This run uses the ASAP7 PDK with modified .lib files. The gates' delay, capacitance and power values were changed, so the results differ from those of the original ASAP7. The other PDK files (.lef, .gds, wire RC) are unchanged.

==> src/rtl/clock_pkg.sv <==
// ---------------------------------------------------------------------------
// clock_pkg
// Shared definitions for the digital clock timekeeping path.
//   mode_e          : FSM state encoding, also the value driven on 'mode'
//   HOUR_W/MIN_W/SEC_W : widths of the HH:MM:SS fields
//   MIN_MAX/SEC_MAX : last legal value of the minute and second fields
//   isSetMode()     : true while the user is editing a field
// ---------------------------------------------------------------------------
package clock_pkg;

    typedef enum logic [1:0] {
        MODE_RUN      = 2'd0,
        MODE_SET_HOUR = 2'd1,
        MODE_SET_MIN  = 2'd2
    } mode_e;

    localparam int HOUR_W  = 5;
    localparam int MIN_W   = 6;
    localparam int SEC_W   = 6;

    localparam int SEC_MAX = 59;
    localparam int MIN_MAX = 59;

    // Both edit states share the frozen-time / blink / timeout behaviour.
    function automatic logic isSetMode(input mode_e m);
        return (m == MODE_SET_HOUR) || (m == MODE_SET_MIN);
    endfunction

endpackage

==> src/rtl/edge_detect.sv <==
// ---------------------------------------------------------------------------
// edge_detect
// Rising-edge detector for one debounced, already-synchronous button level.
// Ports:
//   clk_i   : system clock
//   rst_i   : synchronous, active-high reset (clears the history bit)
//   level_i : button level, active-high
//   pulse_o : high for exactly one cycle per press
// ---------------------------------------------------------------------------
module edge_detect (
    input  logic clk_i,
    input  logic rst_i,
    input  logic level_i,
    output logic pulse_o
);

    logic prevLevel_q;

    // History register: the level seen on the previous clock edge.
    always_ff @(posedge clk_i) begin
        if (rst_i) begin
            prevLevel_q <= 1'b0;
        end else begin
            prevLevel_q <= level_i;
        end
    end

    // A press is the first cycle the level is high while history is low.
    assign pulse_o = level_i & ~prevLevel_q;

endmodule

==> src/rtl/time_set_controller.sv <==
// ---------------------------------------------------------------------------
// time_set_controller
// Keeps the HH:MM:SS counters, advances them on the 1 Hz strobe and lets the
// user set hours and minutes with two buttons. Also produces a blink flag so
// the display can flash the field under edit.
// Parameters:
//   TIMEOUT_S : ticks without a button press in an edit state before the
//               controller falls back to RUN
//   HOUR_MAX  : last hour value before wrapping to 0
// Ports:
//   clk_50MHz : system clock (the only clock)
//   rst       : synchronous, active-high reset
//   tick_1hz  : one-cycle strobe, once per second
//   btn_mode  : debounced mode button level
//   btn_inc   : debounced increment button level
//   hours     : current hours, 0..HOUR_MAX
//   minutes   : current minutes, 0..59
//   seconds   : current seconds, 0..59
//   mode      : 0=RUN, 1=SET_HOUR, 2=SET_MIN
//   blink     : display enable for the edited field
//   min_carry : one-cycle pulse when seconds wraps 59->0 in RUN
// ---------------------------------------------------------------------------
module time_set_controller
    import clock_pkg::*;
#(
    parameter int TIMEOUT_S = 30,
    parameter int HOUR_MAX  = 23
) (
    input  logic              clk_50MHz,
    input  logic              rst,
    input  logic              tick_1hz,
    input  logic              btn_mode,
    input  logic              btn_inc,
    output logic [HOUR_W-1:0] hours,
    output logic [MIN_W-1:0]  minutes,
    output logic [SEC_W-1:0]  seconds,
    output logic [1:0]        mode,
    output logic              blink,
    output logic              min_carry
);

    localparam int TO_W = $clog2(TIMEOUT_S + 1);

    localparam logic [HOUR_W-1:0] HOUR_LIMIT   = HOUR_W'(HOUR_MAX);
    localparam logic [MIN_W-1:0]  MIN_LIMIT    = MIN_W'(MIN_MAX);
    localparam logic [SEC_W-1:0]  SEC_LIMIT    = SEC_W'(SEC_MAX);
    localparam logic [TO_W-1:0]   TIMEOUT_LAST = TO_W'(TIMEOUT_S - 1);

    mode_e             state_q, state_d;
    logic [HOUR_W-1:0] hours_q, hours_d;
    logic [MIN_W-1:0]  minutes_q, minutes_d;
    logic [SEC_W-1:0]  seconds_q, seconds_d;
    logic              blink_q, blink_d;
    logic              minCarry_q, minCarry_d;
    logic [TO_W-1:0]   timeoutCnt_q, timeoutCnt_d;

    logic modeEdge;
    logic incEdge;
    logic incApplied;
    logic timeoutExpire;

    edge_detect uModeEdge (
        .clk_i   (clk_50MHz),
        .rst_i   (rst),
        .level_i (btn_mode),
        .pulse_o (modeEdge)
    );

    edge_detect uIncEdge (
        .clk_i   (clk_50MHz),
        .rst_i   (rst),
        .level_i (btn_inc),
        .pulse_o (incEdge)
    );

    // A simultaneous mode press takes priority, so the inc press is dropped.
    assign incApplied = incEdge & ~modeEdge;

    // The tick that would bring the idle count to TIMEOUT_S expires the edit.
    // Any button edge in the same cycle restarts the count instead.
    assign timeoutExpire = isSetMode(state_q) && tick_1hz && !modeEdge &&
                           !incEdge && (timeoutCnt_q == TIMEOUT_LAST);

    // State and datapath registers; reset wins over everything.
    always_ff @(posedge clk_50MHz) begin
        if (rst) begin
            state_q      <= MODE_RUN;
            hours_q      <= '0;
            minutes_q    <= '0;
            seconds_q    <= '0;
            blink_q      <= 1'b1;
            minCarry_q   <= 1'b0;
            timeoutCnt_q <= '0;
        end else begin
            state_q      <= state_d;
            hours_q      <= hours_d;
            minutes_q    <= minutes_d;
            seconds_q    <= seconds_d;
            blink_q      <= blink_d;
            minCarry_q   <= minCarry_d;
            timeoutCnt_q <= timeoutCnt_d;
        end
    end

    // Next-state logic: the mode button cycles RUN->SET_HOUR->SET_MIN->RUN,
    // and an expired idle timeout drops any edit state back to RUN.
    always_comb begin
        state_d = state_q;
        unique case (state_q)
            MODE_RUN: begin
                if (modeEdge) state_d = MODE_SET_HOUR;
            end
            MODE_SET_HOUR: begin
                if (modeEdge)           state_d = MODE_SET_MIN;
                else if (timeoutExpire) state_d = MODE_RUN;
            end
            MODE_SET_MIN: begin
                if (modeEdge || timeoutExpire) state_d = MODE_RUN;
            end
            default: state_d = MODE_RUN;
        endcase
    end

    // Datapath next values: time counting in RUN, field editing in the set
    // states, plus the blink and idle-timeout bookkeeping.
    always_comb begin
        hours_d      = hours_q;
        minutes_d    = minutes_q;
        seconds_d    = seconds_q;
        blink_d      = blink_q;
        minCarry_d   = 1'b0;
        timeoutCnt_d = timeoutCnt_q;

        unique case (state_q)
            MODE_RUN: begin
                // The whole seconds->minutes->hours cascade resolves in the
                // tick cycle; a tick coinciding with a mode press still counts.
                if (tick_1hz) begin
                    if (seconds_q == SEC_LIMIT) begin
                        seconds_d  = '0;
                        minCarry_d = 1'b1;
                        if (minutes_q == MIN_LIMIT) begin
                            minutes_d = '0;
                            hours_d   = (hours_q == HOUR_LIMIT) ? '0
                                        : hours_q + HOUR_W'(1);
                        end else begin
                            minutes_d = minutes_q + MIN_W'(1);
                        end
                    end else begin
                        seconds_d = seconds_q + SEC_W'(1);
                    end
                end
            end
            MODE_SET_HOUR: begin
                if (incApplied) begin
                    hours_d = (hours_q == HOUR_LIMIT) ? '0
                              : hours_q + HOUR_W'(1);
                end
            end
            MODE_SET_MIN: begin
                if (incApplied) begin
                    minutes_d = (minutes_q == MIN_LIMIT) ? '0
                                : minutes_q + MIN_W'(1);
                end
            end
            default: ;
        endcase

        if (state_d != state_q) begin
            // Any transition restarts the idle count and shows the display.
            timeoutCnt_d = '0;
            blink_d      = 1'b1;
            // Leaving an edit state restarts the minute at second zero.
            if (state_d == MODE_RUN) seconds_d = '0;
        end else if (state_q == MODE_RUN) begin
            timeoutCnt_d = '0;
            blink_d      = 1'b1;
        end else begin
            if (modeEdge || incEdge) begin
                timeoutCnt_d = '0;
            end else if (tick_1hz) begin
                timeoutCnt_d = timeoutCnt_q + TO_W'(1);
            end

            if (incApplied) begin
                blink_d = 1'b1;
            end else if (tick_1hz) begin
                blink_d = ~blink_q;
            end
        end
    end

    // Outputs come straight from the registers.
    always_comb begin
        hours     = hours_q;
        minutes   = minutes_q;
        seconds   = seconds_q;
        mode      = state_q;
        blink     = blink_q;
        min_carry = minCarry_q;
    end

endmodule

==> config.mk <==
export PLATFORM = asap7
export DESIGN_NAME = time_set_controller
export DESIGN_NICKNAME = d
export VERILOG_FILES = /design/src/rtl/clock_pkg.sv /design/src/rtl/edge_detect.sv /design/src/rtl/time_set_controller.sv
export SDC_FILE = /design/constraint.sdc
export NUM_CORES = 1
export LEC_CHECK = 0
export BUFFER_PORTS_ARGS = -buffer_cell BUFx3_ASAP7_75t_R
export CAP_MARGIN = 20
export CORE_MARGIN = 1.5
export CORE_UTILIZATION = 30
export CORNER = WC
export DETAILED_ROUTE_END_ITERATION = 12
export MAX_ROUTING_LAYER = M5
export PLACE_DENSITY_LB_ADDON = 0.08
export SLEW_MARGIN = 0
export SYNTH_ARGS = -nofsm -noshare
export SYNTH_HDL_FRONTEND = slang
export SYNTH_SLANG_ARGS = --single-unit
export TNS_END_PERCENT = 100
export WC_NLDM_LIB_FILES = /design/modified/asap7sc7p5t_AO_RVT_SS_nldm_211120.lib /design/modified/asap7sc7p5t_INVBUF_RVT_SS_nldm_220122.lib /design/modified/asap7sc7p5t_OA_RVT_SS_nldm_211120.lib /design/modified/asap7sc7p5t_SIMPLE_RVT_SS_nldm_211120.lib /design/modified/asap7sc7p5t_SEQ_RVT_SS_nldm_220123.lib
==> constraint.sdc <==
# times in ps, capacitances in fF
create_clock -name clk_50MHz -period 650 [get_ports clk_50MHz]
set_input_delay 130 -clock clk_50MHz [delete_from_list [all_inputs] [get_ports clk_50MHz]]
set_output_delay 130 -clock clk_50MHz [all_outputs]
set_load 2 [all_outputs]
==> asap7_excerpts/config.mk <==
# Excerpt of asap7/config.mk
# The design's config.mk overrides what is set with ?=.
export DONT_USE_CELLS          = *x1p*_ASAP7* *xp*_ASAP7*
export DONT_USE_CELLS          += SDF* ICG*
export MIN_ROUTING_LAYER       ?= M2
export MIN_CLK_ROUTING_LAYER   ?= M4
export MAX_ROUTING_LAYER       ?= M7
==> asap7_excerpts/tech.lef <==
# Excerpt of asap7/lef/asap7_tech_1x_201209.lef
LAYER M2
  TYPE ROUTING ;
  DIRECTION HORIZONTAL ;
  WIDTH 0.018 ;
  PITCH 0.045 0.036 ;
END M2
LAYER M3
  TYPE ROUTING ;
  DIRECTION VERTICAL ;
  PITCH 0.036 ;
  WIDTH 0.018 ;
END M3
LAYER M4
  TYPE ROUTING ;
  DIRECTION HORIZONTAL ;
  PITCH 0.048 ;
  WIDTH 0.024 ;
END M4
LAYER M5
  TYPE ROUTING ;
  DIRECTION VERTICAL ;
  PITCH 0.048 ;
  WIDTH 0.024 ;
END M5
LAYER M6
  TYPE ROUTING ;
  DIRECTION HORIZONTAL ;
  PITCH 0.064 ;
  WIDTH 0.032 ;
END M6
LAYER M7
  TYPE ROUTING ;
  DIRECTION VERTICAL ;
  PITCH 0.064 ;
  WIDTH 0.032 ;
  TYPE ROUTING ;
  DIRECTION VERTICAL ;
END M7
# Excerpt of asap7/lef/asap7sc7p5t_28_R_1x_220121a.lef
SITE asap7sc7p5t
  CLASS CORE ;
  SIZE 0.054 BY 0.270 ;
END asap7sc7p5t
==> asap7_excerpts/setRC.tcl <==
# Excerpt of asap7/setRC.tcl
# Resistance in kohm and capacitance in fF, per um of wire. Final timing uses extracted values instead.
set_layer_rc -layer M2 -resistance 4.62311E-02 -capacitance 1.84542E-01
set_layer_rc -layer M3 -resistance 3.63251E-02 -capacitance 1.53955E-01
set_layer_rc -layer M4 -resistance 2.03083E-02 -capacitance 1.89434E-01
set_layer_rc -layer M5 -resistance 1.93005E-02 -capacitance 1.71593E-01
set_layer_rc -layer M6 -resistance 1.18619E-02 -capacitance 1.76146E-01
set_layer_rc -layer M7 -resistance 1.25311E-02 -capacitance 1.47030E-01
set_wire_rc -signal -resistance 3.23151E-02 -capacitance 1.73323E-01
set_wire_rc -clock -resistance 5.13971E-02 -capacitance 1.44549E-01
==> asap7_excerpts/modified/cells.lib <==
/* modified .lib: these are not the original PDK's values */
/* An excerpt, not the whole library; the values are the modified ones that the flow read. It holds,
   for a selection of cell families, the type with the most instances after synthesis of the first
   run. Some cells of the worst setup path after synthesis of the first run are included. Delay
   tables are given for some arcs of that path, cut to the rows and columns near its slews and
   loads. Further tables are examples, with their first few index points only. Units and nominal
   conditions, the same in each file, are given once. Everything else is left out. */
/* /design/modified/asap7sc7p5t_AO_RVT_SS_nldm_211120.lib (modified) */
library (asap7sc7p5t_AO_RVT_SS_nldm_211120) {
  delay_model : table_lookup;
  capacitive_load_unit (1,ff);
  leakage_power_unit : "1pW";
  time_unit : "1ps";
  voltage_unit : "1V";
  input_threshold_pct_fall : 50;
  input_threshold_pct_rise : 50;
  nom_voltage : 0.63;
  output_threshold_pct_fall : 50;
  output_threshold_pct_rise : 50;
  slew_lower_threshold_pct_fall : 10;
  slew_lower_threshold_pct_rise : 10;
  slew_upper_threshold_pct_fall : 90;
  slew_upper_threshold_pct_rise : 90;
  lu_table_template (delay_template_7x7_x1) {
    variable_1 : input_net_transition;
    variable_2 : total_output_net_capacitance;
  }
  cell (AO21x1_ASAP7_75t_R) {
    area : 0.08748;
    leakage_power () {
      value : 1212.63;
    }
    pin (Y) {
      direction : output;
      function : "(A1 * A2) + (B)";
      max_capacitance : 46.08;
      timing () {
        related_pin : "A1";
        timing_sense : positive_unate;
        timing_type : combinational;
        cell_rise (delay_template_7x7_x1) {
          index_1 ("5, 10, 20");
          index_2 ("0.72, 1.44");
          values ( \
            "23.0586, 27.9653", \
            "24.2386, 29.1482", \
            "26.5208, 31.3984" \
          );
        }
      }
    }
    pin (A1) {
      direction : input;
      capacitance : 0.679148;
    }
    pin (A2) {
      direction : input;
      capacitance : 0.697293;
    }
    pin (B) {
      direction : input;
      capacitance : 0.698466;
    }
  }
}
/* /design/modified/asap7sc7p5t_INVBUF_RVT_SS_nldm_220122.lib (modified) */
library (asap7sc7p5t_INVBUF_RVT_SS_nldm_211120) {
  lu_table_template (delay_template_7x7_x1) {
    variable_1 : input_net_transition;
    variable_2 : total_output_net_capacitance;
  }
  power_lut_template (power_template_7x7_x1) {
    variable_1 : input_transition_time;
    variable_2 : total_output_net_capacitance;
  }
  cell (BUFx2_ASAP7_75t_R) {
    area : 0.0729;
    leakage_power () {
      value : 1376.71;
    }
    pin (Y) {
      direction : output;
      function : "A";
      max_capacitance : 92.16;
    }
    pin (A) {
      direction : input;
      capacitance : 0.66858;
    }
  }
  cell (BUFx6f_ASAP7_75t_R) {
    area : 0.1458;
    pin (Y) {
      direction : output;
      function : "A";
      max_capacitance : 184.32;
      timing () {
        related_pin : "A";
        timing_sense : positive_unate;
        timing_type : combinational;
        cell_fall (delay_template_7x7_x1) {
          index_1 ("20, 40");
          index_2 ("5.76, 11.52");
          values ( \
            "43.4599, 51.0814", \
            "52.7799, 60.3615" \
          );
        }
      }
    }
    pin (A) {
      direction : input;
      capacitance : 1.4774;
    }
  }
  cell (INVx1_ASAP7_75t_R) {
    area : 0.04374;
    leakage_power () {
      value : 445.51;
    }
    pin (Y) {
      direction : output;
      function : "!A";
      max_capacitance : 46.08;
      internal_power () {
        related_pin : "A";
        rise_power (power_template_7x7_x1) {
          index_1 ("5, 10, 20");
          index_2 ("0.72, 1.44, 2.88");
          values ( \
            "0.157241, 0.159668, 0.161394", \
            "0.152746, 0.156206, 0.15824", \
            "0.147595, 0.149987, 0.152536" \
          );
        }
      }
    }
    pin (A) {
      direction : input;
      capacitance : 0.682944;
    }
  }
  cell (INVx4_ASAP7_75t_R) {
    area : 0.08748;
    pin (Y) {
      direction : output;
      function : "!A";
      max_capacitance : 184.32;
      timing () {
        related_pin : "A";
        timing_sense : negative_unate;
        timing_type : combinational;
        cell_fall (delay_template_7x7_x1) {
          index_1 ("80, 160");
          index_2 ("2.88, 5.76");
          values ( \
            "32.6683, 44.065", \
            "43.9352, 59.7678" \
          );
        }
      }
    }
    pin (A) {
      direction : input;
      capacitance : 2.56171;
    }
  }
}
/* /design/modified/asap7sc7p5t_OA_RVT_SS_nldm_211120.lib (modified) */
library (asap7sc7p5t_OA_RVT_SS_nldm_211120) {
  lu_table_template (delay_template_7x7_x1) {
    variable_1 : input_net_transition;
    variable_2 : total_output_net_capacitance;
  }
  cell (OA21x2_ASAP7_75t_R) {
    area : 0.10206;
    pin (Y) {
      direction : output;
      function : "(A1 * B) + (A2 * B)";
      max_capacitance : 92.16;
      timing () {
        related_pin : "A1";
        timing_sense : positive_unate;
        timing_type : combinational;
        cell_rise (delay_template_7x7_x1) {
          index_1 ("20, 40, 80");
          index_2 ("1.44, 2.88");
          values ( \
            "39.4024, 45.8788", \
            "46.7288, 53.1824", \
            "58.3686, 64.9476" \
          );
        }
      }
    }
    pin (A1) {
      direction : input;
      capacitance : 0.641256;
    }
    pin (A2) {
      direction : input;
      capacitance : 0.678655;
    }
    pin (B) {
      direction : input;
      capacitance : 0.66451;
    }
  }
  cell (OAI21x1_ASAP7_75t_R) {
    area : 0.11664;
    leakage_power () {
      value : 1355.54;
    }
    pin (Y) {
      direction : output;
      function : "(!A1 * !A2) + (!B)";
      max_capacitance : 46.08;
      timing () {
        related_pin : "A1";
        timing_sense : negative_unate;
        timing_type : combinational;
        cell_rise (delay_template_7x7_x1) {
          index_1 ("20, 40, 80");
          index_2 ("2.88, 5.76");
          values ( \
            "37.5268, 58.0226", \
            "44.376, 65.0242", \
            "57.6144, 79.9658" \
          );
        }
      }
    }
    pin (A1) {
      direction : input;
      capacitance : 1.2853;
    }
    pin (A2) {
      direction : input;
      capacitance : 1.09296;
    }
    pin (B) {
      direction : input;
      capacitance : 1.45945;
    }
  }
}
/* /design/modified/asap7sc7p5t_SIMPLE_RVT_SS_nldm_211120.lib (modified) */
library (asap7sc7p5t_SIMPLE_RVT_SS_nldm_211120) {
  lu_table_template (delay_template_7x7_x1) {
    variable_1 : input_net_transition;
    variable_2 : total_output_net_capacitance;
  }
  power_lut_template (power_template_7x7_x1) {
    variable_1 : input_transition_time;
    variable_2 : total_output_net_capacitance;
  }
  cell (AND3x1_ASAP7_75t_R) {
    area : 0.08748;
    leakage_power () {
      value : 768.978;
    }
    pin (Y) {
      direction : output;
      function : "(A * B * C)";
      max_capacitance : 46.08;
    }
    pin (A) {
      direction : input;
      capacitance : 0.773622;
    }
    pin (B) {
      direction : input;
      capacitance : 0.720698;
    }
    pin (C) {
      direction : input;
      capacitance : 0.719584;
    }
  }
  cell (AND5x1_ASAP7_75t_R) {
    area : 0.11664;
    pin (Y) {
      direction : output;
      function : "(A * B * C * D * E)";
      max_capacitance : 368.64;
      timing () {
        related_pin : "D";
        timing_sense : positive_unate;
        timing_type : combinational;
        cell_rise (delay_template_7x7_x1) {
          index_1 ("80, 160");
          index_2 ("5.76, 11.52, 23.04");
          values ( \
            "143.766, 195.914, 297.954", \
            "157.791, 210.472, 312.653" \
          );
        }
      }
    }
    pin (A) {
      direction : input;
      capacitance : 0.678244;
    }
    pin (B) {
      direction : input;
      capacitance : 0.610651;
    }
    pin (C) {
      direction : input;
      capacitance : 0.608784;
    }
    pin (D) {
      direction : input;
      capacitance : 0.608378;
    }
    pin (E) {
      direction : input;
      capacitance : 0.661987;
    }
  }
  cell (NAND2x1_ASAP7_75t_R) {
    area : 0.08748;
    leakage_power () {
      value : 489.552;
    }
    pin (Y) {
      direction : output;
      function : "(!A) + (!B)";
      max_capacitance : 46.08;
      timing () {
        related_pin : "A";
        timing_sense : negative_unate;
        timing_type : combinational;
        cell_rise (delay_template_7x7_x1) {
          index_1 ("5, 10, 20");
          index_2 ("0.72, 1.44, 2.88");
          values ( \
            "17.0587, 22.4678, 33.058", \
            "18.9325, 24.388, 35.0222", \
            "22.9641, 28.3865, 39.021" \
          );
        }
      }
    }
    pin (A) {
      direction : input;
      capacitance : 1.02664;
    }
    pin (B) {
      direction : input;
      capacitance : 1.02613;
    }
  }
  cell (NOR2x1_ASAP7_75t_R) {
    area : 0.08748;
    leakage_power () {
      value : 797.993;
    }
    pin (Y) {
      direction : output;
      function : "(!A * !B)";
      max_capacitance : 46.08;
      timing () {
        related_pin : "A";
        timing_sense : negative_unate;
        timing_type : combinational;
        cell_rise (delay_template_7x7_x1) {
          index_1 ("5, 10");
          index_2 ("0.72, 1.44");
          values ( \
            "12.6897, 16.9213", \
            "14.1749, 18.4379" \
          );
        }
      }
    }
    pin (A) {
      direction : input;
      capacitance : 0.959009;
    }
    pin (B) {
      direction : input;
      capacitance : 0.974767;
    }
  }
  cell (OR3x1_ASAP7_75t_R) {
    area : 0.08748;
    leakage_power () {
      value : 1153.67;
    }
    pin (Y) {
      direction : output;
      function : "(A) + (B) + (C)";
      max_capacitance : 46.08;
      internal_power () {
        related_pin : "C";
        rise_power (power_template_7x7_x1) {
          index_1 ("5, 10, 20");
          index_2 ("0.72, 1.44");
          values ( \
            "0.125209, 0.1297", \
            "0.122707, 0.127199", \
            "0.116569, 0.12035" \
          );
        }
      }
    }
    pin (A) {
      direction : input;
      capacitance : 0.532704;
    }
    pin (B) {
      direction : input;
      capacitance : 0.495576;
    }
    pin (C) {
      direction : input;
      capacitance : 0.496081;
    }
  }
  cell (OR4x1_ASAP7_75t_R) {
    area : 0.10206;
    pin (Y) {
      direction : output;
      function : "(A) + (B) + (C) + (D)";
      max_capacitance : 46.08;
      timing () {
        related_pin : "A";
        timing_sense : positive_unate;
        timing_type : combinational;
        cell_fall (delay_template_7x7_x1) {
          index_1 ("40, 80");
          index_2 ("1.44, 2.88");
          values ( \
            "66.7095, 77.3003", \
            "77.3968, 88.1566" \
          );
        }
      }
    }
    pin (A) {
      direction : input;
      capacitance : 0.537368;
    }
    pin (B) {
      direction : input;
      capacitance : 0.494584;
    }
    pin (C) {
      direction : input;
      capacitance : 0.490677;
    }
    pin (D) {
      direction : input;
      capacitance : 0.509198;
    }
  }
  cell (XNOR2x2_ASAP7_75t_R) {
    area : 0.16038;
    leakage_power () {
      value : 3214.36;
    }
    pin (Y) {
      direction : output;
      function : "(A * B) + (!A * !B)";
      max_capacitance : 92.16;
      timing () {
        related_pin : "A";
        timing_sense : positive_unate;
        timing_type : combinational;
        when : "B";
        cell_rise (delay_template_7x7_x1) {
          index_1 ("5, 10");
          index_2 ("1.44, 2.88, 5.76");
          values ( \
            "51.2392, 60.6954, 77.0341", \
            "53.3656, 62.8252, 79.1655" \
          );
        }
      }
    }
    pin (A) {
      direction : input;
      capacitance : 1.29916;
    }
    pin (B) {
      direction : input;
      capacitance : 1.23666;
    }
  }
}
/* /design/modified/asap7sc7p5t_SEQ_RVT_SS_nldm_220123.lib (modified) */
library (asap7sc7p5t_SEQ_RVT_SS_nldm_220123) {
  lu_table_template (delay_template_7x7) {
    variable_1 : input_net_transition;
    variable_2 : total_output_net_capacitance;
  }
  power_lut_template (passive_power_template_7x1) {
    variable_1 : input_transition_time;
  }
  cell (DFFHQNx1_ASAP7_75t_R) {
    area : 0.2916;
    leakage_power () {
      value : 1574.12;
    }
    pin (QN) {
      direction : output;
      function : "IQN";
      max_capacitance : 46.08;
      timing () {
        related_pin : "CLK";
        timing_sense : non_unate;
        timing_type : rising_edge;
        cell_rise (delay_template_7x7) {
          index_1 ("5, 10");
          index_2 ("2.88, 5.76, 11.52");
          values ( \
            "86.3754, 106.853, 143.712", \
            "88.1289, 108.603, 145.465" \
          );
        }
      }
    }
    pin (CLK) {
      direction : input;
      capacitance : 0.549365;
      internal_power () {
        when : "(!D * !QN)";
        fall_power (passive_power_template_7x1) {
          index_1 ("5, 10");
          values ( \
            "0.613771, 0.610911" \
          );
        }
      }
    }
    pin (D) {
      direction : input;
      capacitance : 0.645413;
    }
    ff (IQN,IQNN) {
      clocked_on : "CLK";
      next_state : "!D";
    }
  }
}
The following results are with the modified .lib, not the original.
Use of the excerpt's cells after synthesis of the first run
instances and area
  library cell                   number  area of all instances (µm²)
  DFFHQNx1                       28      8.165
  INVx1                          23      1.006
  OR3x1                          14      1.225
  AO21x1                         11      0.962
  NAND2x1                        11      0.962
  OAI21x1                        8       0.933
  AND3x1                         8       0.700
  OR4x1                          7       0.714
  OA21x2                         6       0.612
  NOR2x1                         5       0.437
  XNOR2x2                        4       0.642
  BUFx2                          3       0.219
  BUFx6f                         1       0.146
  AND5x1                         1       0.117
  INVx4                          1       0.087
  types not in the excerpt (19)  45      5.570
  total                          176     22.497

Worst setup path after synthesis of the first run, arc by arc
No wires, ideal clock.

start of the path
  kind = register to register
  launch clock arrival = 0.0 ps

arc by arc
  library cell  arc      edge in and out  input transition (ps)  fanout  load capacitance (fF)  arc delay (ps)  output arrival (ps)
  DFFHQNx1      CLK->QN  rise->rise       0.0                    6       6.02                   106.8           106.8
  INVx4         A->Y     rise->fall       97.6                   3       3.23                   36.7            143.4
  OR4x1         A->Y     fall->fall       40.5                   1       1.48                   67.1            210.5
  BUFx6f        A->Y     fall->fall       32.9                   6       5.78                   49.5            260.0
  OAI21x1       A1->Y    fall->rise       23.5                   7       5.68                   58.7            318.7
  AND5x1        D->Y     rise->rise       102.9                  1       0.64                   101.2           419.9
  OA21x2        A1->Y    rise->rise       35.7                   1       0.65                   41.6            461.5

at the end point
  data arrival time = 461.5 ps
  required time = 621.5 ps
  path slack = 160.0 ps

The following results are with the modified .lib, not the original.
==> summary.txt, run 1 <==
Worst setup path
  – Top Family by Delay on Critical Path: simple AND/OR/NAND/NOR gates
  – Crit-path max cell delay: roughly 160 ps
  – Crit-path slowest cell: DFFHQNx1
  – Critical path required time: roughly 750 ps
  – Startpoint Class: register
  – Crit path DAT: 632 ps
  – Crit path to: minutes[5]
  – Reg2Reg Setup Slack: ~120 ps
  – Crit. path cell count: 5
  – Crit path max fanout: 9
  – Critical path capture point type: register
  – RR Startpoint: mode[0]
  – CP startpoint: mode[0]
  – Crit path kind: reg -> reg
  – WP buf/inv: 0
  – R2R cell count: 5
  – RR Endpoint: minutes[5]
  – CP cell instances: NAND3x1 -> OR3x2 -> OAI21x1 -> AND5x1 -> OA21x2

Final layout
  – Layout area overhead: 16.9%
  – Fin area: 26.3 um^2
  – Most frequent cells in the layout: DFFHQNx1 (28), BUFx3 (25), INVx1 (23)
  – Commonest non-fill, non-tap cell in the layout: DFFHQNx1
  – Share of layout cells above drive strength 1: 34.5%
  – # diodes: 0
  – Final #Nets: between 200 and 250

Floorplan
  – Initial Util: 31.1%
  – Core Region: 72.3 um^2
  – Die ar.: between 100 and 150 um^2
  – IO Pins: 26
  – Die Ht: 11.7 um
  – Row cnt: 31
  – Die extent in x: between 10 and 15 um

Synth
  – Share of the synthesized area in the top cell type: between 30% and 40%
  – #FFs+latches synth: 28
  – Yosys cell types: 34
  – Avg Inst Size Synth: 0.128 um^2
  – Synth Net Count: 181
  – Area leader, netlist: DFFHQNx1
  – Post-synthesis cell count: 176
  – Top cells by area, synth: DFFHQNx1 (36%), OR3x1 (5.4%), INVx1 (4.5%), AO21x1 (4.3%), NAND2x1 (4.3%)
  – Post-Syn Area: 22.5 um^2
  – Async set-or-reset flop fraction in the synthesized netlist: 0%
  – Dominant synthesized flop cell: DFFHQNx1
  – Register area share after synthesis: roughly 36%
  – Yosys warning count: 1

STA
  – Relative slew slack: about half
  – Tcrit/Tclk final: between 80% and 90%
  – Slew at the pin closest to its max-slew limit: between 150 and 200 ps
  – Max Transition Viols Final: 0
  – Final Hold Vio Count: 0
  – F_max: 1.87 GHz
  – Clk_skew: 12.9 ps
  – Unrepaired setup endpoints after global routing: no
  – Count of final setup violators: 0
  – Min Tclk post-route: around 530 ps
  – Total negative slack: 0 ps

Routing
  – DRC viols: 0
  – Via/cell ratio: approximately 5.8
  – Routed WL: 425 um
  – Vias: 1524
  – Detail Route Antenna Nets: 0
  – WL per Instance: between 1.5 and 2 um
  – DR iter-0 viols: 25
  – TritonRoute pass-1 iters: 3

Power and ir drop
  – Switching power: approximately 20 uW
  – Clock network power share: a little over a fifth
  – P_leak: ~240 nW
  – Reg power frac: about two thirds
  – Sw frac: 23.8%
  – Pint: 64.8 uW
  – Combinational share of power: roughly an eighth
  – Power per Cell Area: approximately 3200 nW/um^2
  – Maximum vdd drop: 0.000852 V

Place
  – Area post-placement: 26.1 um^2
  – Post-DP HPWL: 338 um
  – RePlAce Congestion: about 0.56
  – # port buffers: 25

Clocking
  – TritonCTS clock tree: done
  – TritonCTS buffer count: 3
  – Worst-path clk slew: between 100 and 150 ps
  – Cells resized by post-CTS repair: 0
  – Post-CTS Setup Inserts: 0
  – Cts hold-fix bufs: 0
  – H-tree level count: 1
  – Clock sink count: 28
  – CTS Root Cell: BUFx2
  – Clock Path Buffers: 2
  – Clk Latency, worst-skew pair: about 120 ps

GRT
  – Overall routing resource usage: approximately 5%
  – Grt ovf: 0
  – Busiest layer in global routing: M2
  – GRT M3 Usage: roughly 7%
  – M2 GRT Util: a little under a tenth
  – M4 Track Usage GR: approximately 1.2%
  – Number of global-route vias before repair: around 1500
  – First-pass GRT wire length: between 600 and 700 um
  – Largest net degree at the start of global routing: 15

Flow run
  – Max-cap violation count: 0

Min path
  – Hold Crit Class: in -> reg

Status
  – Status: finished clean
state kept, by name, indices dropped and copies added (netlist names):
| register | cells |
|---|---|
| blink | 1 |
| hours | 5 |
| min_carry | 1 |
| minutes | 6 |
| mode | 2 |
| seconds | 6 |
| timeoutCnt_q | 5 |
| uIncEdge.prevLevel_q | 1 |
| uModeEdge.prevLevel_q | 1 |
per-layer routing:
layer  routed length, um  vias to the layer above
M1                     -                      646
M2                   190                      802
M3                   194                       64
M4                    28                       12
M5                    12                        0
M6                     0                        0
M7                     0                        -
Yosys cell counts, types with 4 or more instances:
library cell	instances
AOI21x1	5
INVx1	23
OR3x1	14
OAI21x1	8
NAND2x1	11
XNOR2x2	4
AO21x1	11
NOR2x1	5
OR2x2	9
DFFHQNx1	28
OR4x1	7
OA21x2	6
AND3x1	8
AND2x2	7
power by group through the flow:
stage | Clock [mW] | Sequential (mW) | Combinational [mW]
after floorplan | 0 | 0.0588 | 0.00855
after global placement | 0 | 0.0594 | 0.0102
after detailed placement | 0 | 0.0594 | 0.0102
after CTS | 0.0180 | 0.0576 | 0.0102
final | 0.0177 | 0.0576 | 0.0101
after global routing | 0.0190 | 0.0578 | 0.0106
kinds of logic (layout without fill, tap and decap cells):
kind of cell | Yosys count | after routing | synth area share (%)
XOR/XNOR | 6 | 6 | 4.28
flip-flops | 28 | 28 | 36.3
AO/OA/AOI/OAI | 36 | 36 | 18.5
AND/OR/NAND/NOR | 74 | 74 | 33.2
buffers and inverters | 32 | 56 | 7.78
worst min path at each step:
stage,from,to,slack (ps),cells after the start
2_1_floorplan,seconds[5],seconds[5],102,2
3_3_place_gp,hours[4],hours[4],105,2
3_5_place_dp,hours[4],hours[4],107,2
4_1_cts,rst,minutes[2],42,2
5_1_grt,rst,mode[1],41,2
6_report,rst,minutes[2],42,2
per-stage QoR:
stage	utilization (%)	setup slack [ps]	instances	hold WS (ps)	total power [mW]
3_5_place_dp	36.1	117	259	107	0.0695
3_3_place_gp	36.1	122	259	105	0.0695
4_1_cts	36.4	111	262	41.8	0.0858
5_1_grt	36.4	99.1	262	40.6	0.0874
6_report	36.4	115	262	42.4	0.0854
2_1_floorplan	-	160	176	102	0.0674
layout make-up:
type / count / area [um^2]
timing repair buffer: 26 / 2.26
inverter: 27 / 1.27
sequential: 28 / 8.16
multi-input combinational: 116 / 12.6
clock buffer: 3 / 0.219
tap: 62 / 1.81
fill: 359 / 46.0
Note: power is estimated with default switching activity, not from simulation.
==> run 2, diff against run 1 <==
==> constraint.sdc (replaced) <==
# times in ps, capacitances in fF
create_clock -name clk_50MHz -period 470 [get_ports clk_50MHz]
set_input_delay 94 -clock clk_50MHz [delete_from_list [all_inputs] [get_ports clk_50MHz]]
set_output_delay 94 -clock clk_50MHz [all_outputs]
set_load 2 [all_outputs]
The following results are with the modified .lib, not the original.
==> summary.txt, run 2 (synthesized netlist as in run 1, its figures left out) <==
Clocking
  – H-tree level count: 1 (unchanged)
  – Clock Path Buffers: 2 (unchanged)
  – TritonCTS buffer count: 3 (unchanged)
  – CTS Root Cell: BUFx2
  – TritonCTS clock tree: done
  – Worst-path clk slew: 119 ps (+5 ps)
  – Clk Latency, worst-skew pair: 119 ps (+2 ps)
  – Clock sink count: 28 (unchanged)

STA
  – Unrepaired setup endpoints after global routing: yes
  – Total negative slack: -93.9 ps (-93.9 ps)
  – F_max: 2.04 GHz (+9.0%)
  – Final hold slack: 9.63 ps (-32.8 ps)
  – PnR worst setup slack: -20.2 ps (-136 ps)
  – Tcrit/Tclk final: 104% (+22 points)
  – Clk_skew: 14.2 ps (+1.23 ps)
  – Count of final setup violators: 9 (+9)
  – Min Tclk post-route: 490 ps (-44.3 ps)
  – Max Transition Viols Final: 0 (unchanged)
  – Final Hold Vio Count: 0 (unchanged)
  – Relative slew slack: 62.1% (+11 points)
  – Slew at the pin closest to its max-slew limit: 121 ps (-36.0 ps)

Flow run
  – Max-cap violation count: 0 (unchanged)

Final layout
  – Fill cells: 353 (-1.7%)
  – Layout area overhead: 31.0%
  – Fin cells: 297 (+13%)
  – # diodes: 0 (unchanged)
  – Share of layout cells above drive strength 1: 46.8% (+12 points)
  – Most frequent cells in the layout: BUFx2 (30), BUFx3 (29), DFFHQNx1 (27)
  – Commonest non-fill, non-tap cell in the layout: BUFx2
  – Post-layout util: 40.8% (+4.4 points)
  – Final #Nets: 241 (+16%)

Worst setup path
  – Crit path max fanout: 5 (-4)
  – Critical path required time: 567 ps (-181 ps)
  – WP buf/inv: 2 (+2)
  – Startpoint Class: register
  – Crit-path max cell delay: 118 ps (-43 ps)
  – Crit path DAT: 587 ps (-45 ps)
  – CP startpoint: mode[1]
  – Crit-path slowest cell: DFFHQNx1
  – R2R cell count: 7 (+2)
  – Reg2Reg Setup Slack: -20 ps (-136 ps)
  – Top Family by Delay on Critical Path: simple AND/OR/NAND/NOR gates
  – CP cell instances: BUFx3 -> NAND3x1 -> OR3x2 -> OAI21x1 -> BUFx2 -> NAND2x1 -> AND3x1
  – Crit path to: minutes[1]
  – RR Endpoint: minutes[1]
  – Crit. path cell count: 7 (+2)
  – Crit path kind: reg -> reg
  – Critical path capture point type: register
  – RR Startpoint: mode[1]

Routing
  – TritonRoute pass-1 iters: 2 (-1)
  – DR iter-0 viols: 21 (-16%)
  – Via/cell ratio: 5.76 (-0.96%)
  – Vias: 1711 (+12%)
  – WL per Instance: 1.57 um (-3.5%)
  – Routed WL: 465 um (+9.4%)
  – Detail Route Antenna Nets: 0 (unchanged)
  – DRC viols: 0 (unchanged)

GRT
  – Number of global-route vias before repair: 1627 (+8.8%)
  – First-pass GRT wire length: 753 um (+9.6%)
  – Grt ovf: 0 (unchanged)
  – Overall routing resource usage: 5.52% (+0.54 points)
  – Largest net degree at the start of global routing: 16 (+1)

Floorplan
  – IO Pins: 26 (unchanged)
  – Core Region: 72.3 um^2 (unchanged)
  – Die extent in x: 11.7 um (unchanged)
  – Die ar.: 136 um^2 (unchanged)
  – Die Ht: 11.7 um (unchanged)
  – Initial Util: 31.1% (unchanged)
  – Row cnt: 31 (unchanged)

Power and ir drop
  – Maximum vdd drop: 0.00139 V (+63%)
  – Power per Cell Area: 4380 nW/um^2 (+35%)
  – Total power: 129 uW (+51%)
  – P_leak: 291 nW (+23%)

Place
  – Post-Place Cells: 282 (+8.9%)
  – Post-DP HPWL: 372 um (+10%)
  – # port buffers: 25 (unchanged)
  – RePlAce Congestion: 0.561 (+0.47%)

Status
  – Failing checks: negative setup slack
  – Status: finished with violations

Min path
  – Hold Crit Class: in -> reg
  – HP Start: btn_inc
run 2: worst min path at each step:
stage,cells past startpoint,slack [ps],to
4_1_cts,2,8,uIncEdge.prevLevel_q
6_report,2,10,uIncEdge.prevLevel_q
2_1_floorplan,2,102,seconds[5]
3_3_place_gp,2,105,hours[4]
5_1_grt,2,5,uIncEdge.prevLevel_q
3_5_place_dp,2,107,hours[4]
run 2: stage by stage:
step,setup slack (ps),area [um^2]
6_report,-20.2,29.5
5_1_grt,-37.3,29.5
4_1_cts,-18.8,29.0
3_5_place_dp,-2.85,27.8
3_3_place_gp,-1.33,27.8
2_1_floorplan,-17.5,22.5
run 2: area by class of cell:
cell class | count | area (um^2) | share of cell area [%]
multi-input combinational | 116 | 12.6 | 42.9
sequential | 28 | 8.18 | 27.7
timing repair buffer | 60 | 5.09 | 17.3
tap | 62 | 1.81 | 6.13
inverter | 27 | 1.37 | 4.65
clock buffer | 4 | 0.394 | 1.34
run 2: layer usage:
metal / vias to the layer above / GRT usage [%] / wire length, um
M3: 72 / 8.32 / 215
M6: 0 / - / 0
M2: 910 / 9.65 / 205
M5: 0 / 1.36 / 14
M7: - / - / 0
M1: 715 / - / -
M4: 14 / 1.26 / 29
run 2: power by group:
part	internal [mW]	switching, mW
Sequential	0.0779	0.00150
Combinational	0.00920	0.00887
Clock	0.0115	0.0199
run 2: repair_timing:
item,CTS,global route
endpoints found under the hold margin,1,0
endpoints found under the setup margin,10,19
gates resized for setup,7,9
setup buffers,7,4
hold buffers,1,0
pin swaps,9,2
==> run 3, diff against run 2 <==
--- a/config.mk
+++ b/config.mk
@@ -5,6 +5,7 @@
 export SDC_FILE = /design/constraint.sdc
 export NUM_CORES = 1
 export LEC_CHECK = 0
+export ABC_AREA = 1
 export BUFFER_PORTS_ARGS = -buffer_cell BUFx3_ASAP7_75t_R
 export CAP_MARGIN = 20
 export CORE_MARGIN = 1.5
The following results are with the modified .lib, not the original.
==> summary.txt, run 3 <==
Clocking
  – Worst-path clk slew: 116 ps (-3 ps)
  – Clock sink count: 28 (unchanged)
  – TritonCTS buffer count: 3 (unchanged)
  – Clock Path Buffers: 2 (unchanged)
  – CTS Root Cell: BUFx2
  – Cts hold-fix bufs: 0 (-1)
  – H-tree level count: 1 (unchanged)
  – TritonCTS clock tree: done
  – Clk Latency, worst-skew pair: 118 ps (about the same)

Synth
  – Avg Inst Size Synth: 0.126 um^2 (-1.7%)
  – Yosys warning count: 1 (unchanged)
  – Cell with the most instances after synthesis: INVx1
  – Share of the synthesized area in the top cell type: 29.8% (-6.5 points)
  – Synth Net Count: 223 (+23%)
  – Top cells by area, synth: DFFHQNx1 (30%), NOR3x1 (11%), NOR2x1 (9.3%), NAND2x1 (8.9%), NOR2x2 (6.9%)
  – Area leader, netlist: DFFHQNx1
  – Synth cell count leaders: INVx1 (30), NOR2x1 (29), DFFHQNx1 (28), NAND2x1 (28), NOR3x1 (19)
  – Post-synthesis cell count: 218 (+24%)
  – Post-Syn Area: 27.4 um^2 (+22%)
  – Yosys cell types: 27 (-21%)
  – Dominant synthesized flop cell: DFFHQNx1
  – Register area share after synthesis: 29.8% (-6.5 points)
  – Async set-or-reset flop fraction in the synthesized netlist: 0% (unchanged)
  – #FFs+latches synth: 28 (unchanged)

STA
  – Relative slew slack: 56.7% (-5.4 points)
  – Tcrit/Tclk final: 97.8% (-6.5 points)
  – Final Hold Vio Count: 0 (unchanged)
  – Count of final setup violators: 0 (-9)
  – Slew at the pin closest to its max-slew limit: 138 ps (+17.2 ps)
  – Unrepaired setup endpoints after global routing: yes
  – Final hold slack: 6.07 ps (-3.55 ps)
  – F_max: 2.17 GHz (+6.6%)
  – Max Transition Viols Final: 0 (unchanged)
  – Min Tclk post-route: 460 ps (-30.4 ps)
  – PnR worst setup slack: 10.2 ps (+30.4 ps)
  – Clk_skew: 12.1 ps (-2.10 ps)

Final layout
  – Fin cells: 323 (+8.8%)
  – # diodes: 0 (unchanged)
  – Commonest non-fill, non-tap cell in the layout: NOR2x1
  – Final #Nets: 262 (+8.7%)
  – Share of layout cells above drive strength 1: 36.1% (-11 points)
  – Layout area overhead: 18.5%
  – Most frequent cells in the layout: NOR2x1 (29), NAND2x1 (28), INVx1 (27), BUFx3 (27), DFFHQNx1 (26)

Place
  – # port buffers: 25 (unchanged)
  – Post-DP HPWL: 381 um (+2.4%)
  – RePlAce Congestion: 0.513 (-8.6%)
  – Place WS: 23.7 ps (+26.6 ps)
  – Post-Place Cells: 316 (+12%)

Power and ir drop
  – Switching power: 32.5 uW (+7.4%)
  – Pint: 90.6 uW (-8.1%)
  – Total power: 123 uW (-4.5%)
  – Power per Cell Area: 3800 nW/um^2 (-13%)
  – P_leak: 272 nW (-6.7%)
  – Clock network power share: 20.4% (-3.9 points)
  – Sw frac: 26.3% (+2.9 points)
  – Maximum vdd drop: 0.00108 V (-22%)
  – Combinational share of power: 15.6% (+1.4 points)
  – Reg power frac: 64.0% (+2.5 points)

GRT
  – Largest net degree at the start of global routing: 15 (-1)
  – Grt ovf: 0 (unchanged)
  – Number of global-route vias before repair: 1685 (+3.6%)
  – Overall routing resource usage: 4.85% (-0.68 points)
  – First-pass GRT wire length: 778 um (+3.3%)

Routing
  – Routed WL: 468 um (+0.65%)
  – TritonRoute pass-1 iters: 2 (unchanged)
  – DR iter-0 viols: 18 (-14%)
  – WL per Instance: 1.45 um (-7.5%)
  – Vias: 1666 (-2.6%)
  – Detail Route Antenna Nets: 0 (unchanged)
  – DRC viols: 0 (unchanged)
  – Via/cell ratio: 5.16 (-10%)

Floorplan
  – Die extent in x: 12.6 um (+7.7%)
  – IO Pins: 26 (unchanged)
  – Core Region: 87.2 um^2 (+21%)
  – Die ar.: 158 um^2 (+16%)
  – Initial Util: 31.4% (+0.29 points)
  – Row cnt: 34 (+9.7%)
  – Die Ht: 12.6 um (+7.7%)

Worst setup path
  – Critical path capture point type: register
  – Crit path kind: reg -> reg
  – Critical path required time: 568 ps (about the same)
  – Crit path DAT: 558 ps (-29 ps)
  – Startpoint Class: register
  – Crit path max fanout: 6 (+1)

Min path
  – Hold Crit Class: in -> reg

Flow run
  – Max-cap violation count: 0 (unchanged)

Status
  – Status: finished clean
## run 3: cell count changes after synthesis, sizes merged, moves of 9 or more
| cell | before | now |
|---|---|---|
| AOI21 | 5 | 14 |
| NOR2 | 5 | 42 |
| INV | 27 | 41 |
| NAND2 | 11 | 33 |
| OR3 | 15 | 3 |
| NOR3 | 3 | 19 |
## run 3: kinds of logic (layout without fill, tap and decap cells)
logic type | after synthesis | in the layout | synth area share [%]
XOR/XNOR | 10 | 10 | 5.85
AO/OA/AOI/OAI | 31 | 31 | 12.8
AND/OR/NAND/NOR | 105 | 105 | 42.7
flip-flops | 28 | 28 | 29.8
buffers and inverters | 44 | 81 | 8.83
## run 3: final cells by class
cell class                 count  area, um^2
tap                           68        1.98
clock buffer                   3       0.219
multi-input combinational    146        16.8
inverter                      41        2.17
timing repair buffer          37        3.09
fill                         474        54.8
sequential                    28        8.19
## run 3: path summary, 6_finish.rpt
kind / cells past startpoint / startpoint / slack (ps) / to
max: 7 / mode[1] / 10 / blink
min: 3 / btn_mode / 6 / uModeEdge.prevLevel_q
max reg2reg: 7 / mode[1] / 10 / blink
min reg2reg: 3 / timeoutCnt_q[4] / 112 / timeoutCnt_q[4]
## run 3: through the flow
step | utilization [%] | cell area, um^2 | TNS (ps)
4_1_cts | 37.0 | 32.3 | 0
3_3_place_gp | 36.5 | 31.9 | 0
5_1_grt | 37.2 | 32.5 | -5.09
6_report | 37.2 | 32.5 | 0
3_5_place_dp | 36.5 | 31.9 | 0
2_1_floorplan | - | 27.4 | 0
## run 3: power by group through the flow
stage | registers (mW) | logic, mW | clock network (mW)
2_1_floorplan | 0.0816 | 0.0143 | 0
3_5_place_dp | 0.0814 | 0.0189 | 0
3_3_place_gp | 0.0814 | 0.0189 | 0
6_report | 0.0790 | 0.0192 | 0.0252
5_1_grt | 0.0793 | 0.0203 | 0.0273
4_1_cts | 0.0793 | 0.0190 | 0.0264
## run 3: critical path, stage by stage (launching register included)
cell	delay, ps
DFFHQNx2	148
BUFx2	71
NOR2x2	23
OA21x2	42
AOI21x1	36
NAND2x2	65
NOR2x2	30
NAND2x2	23
## run 3: repair_timing
item                       in CTS  in global routing
gates resized for setup         5                  3
setup endpoints to repair       5                  6
setup buffers                   2                  3
## run 3: per-layer routing
metal  vias to the layer above  wire length, um  GRT usage [%]
M1                         744                -              -
M2                         859              211           8.85
M3                          47              219           7.07
M4                          16               23           1.06
M5                           0               13           1.19
M6                           0                0              -
M7                           -                0              -
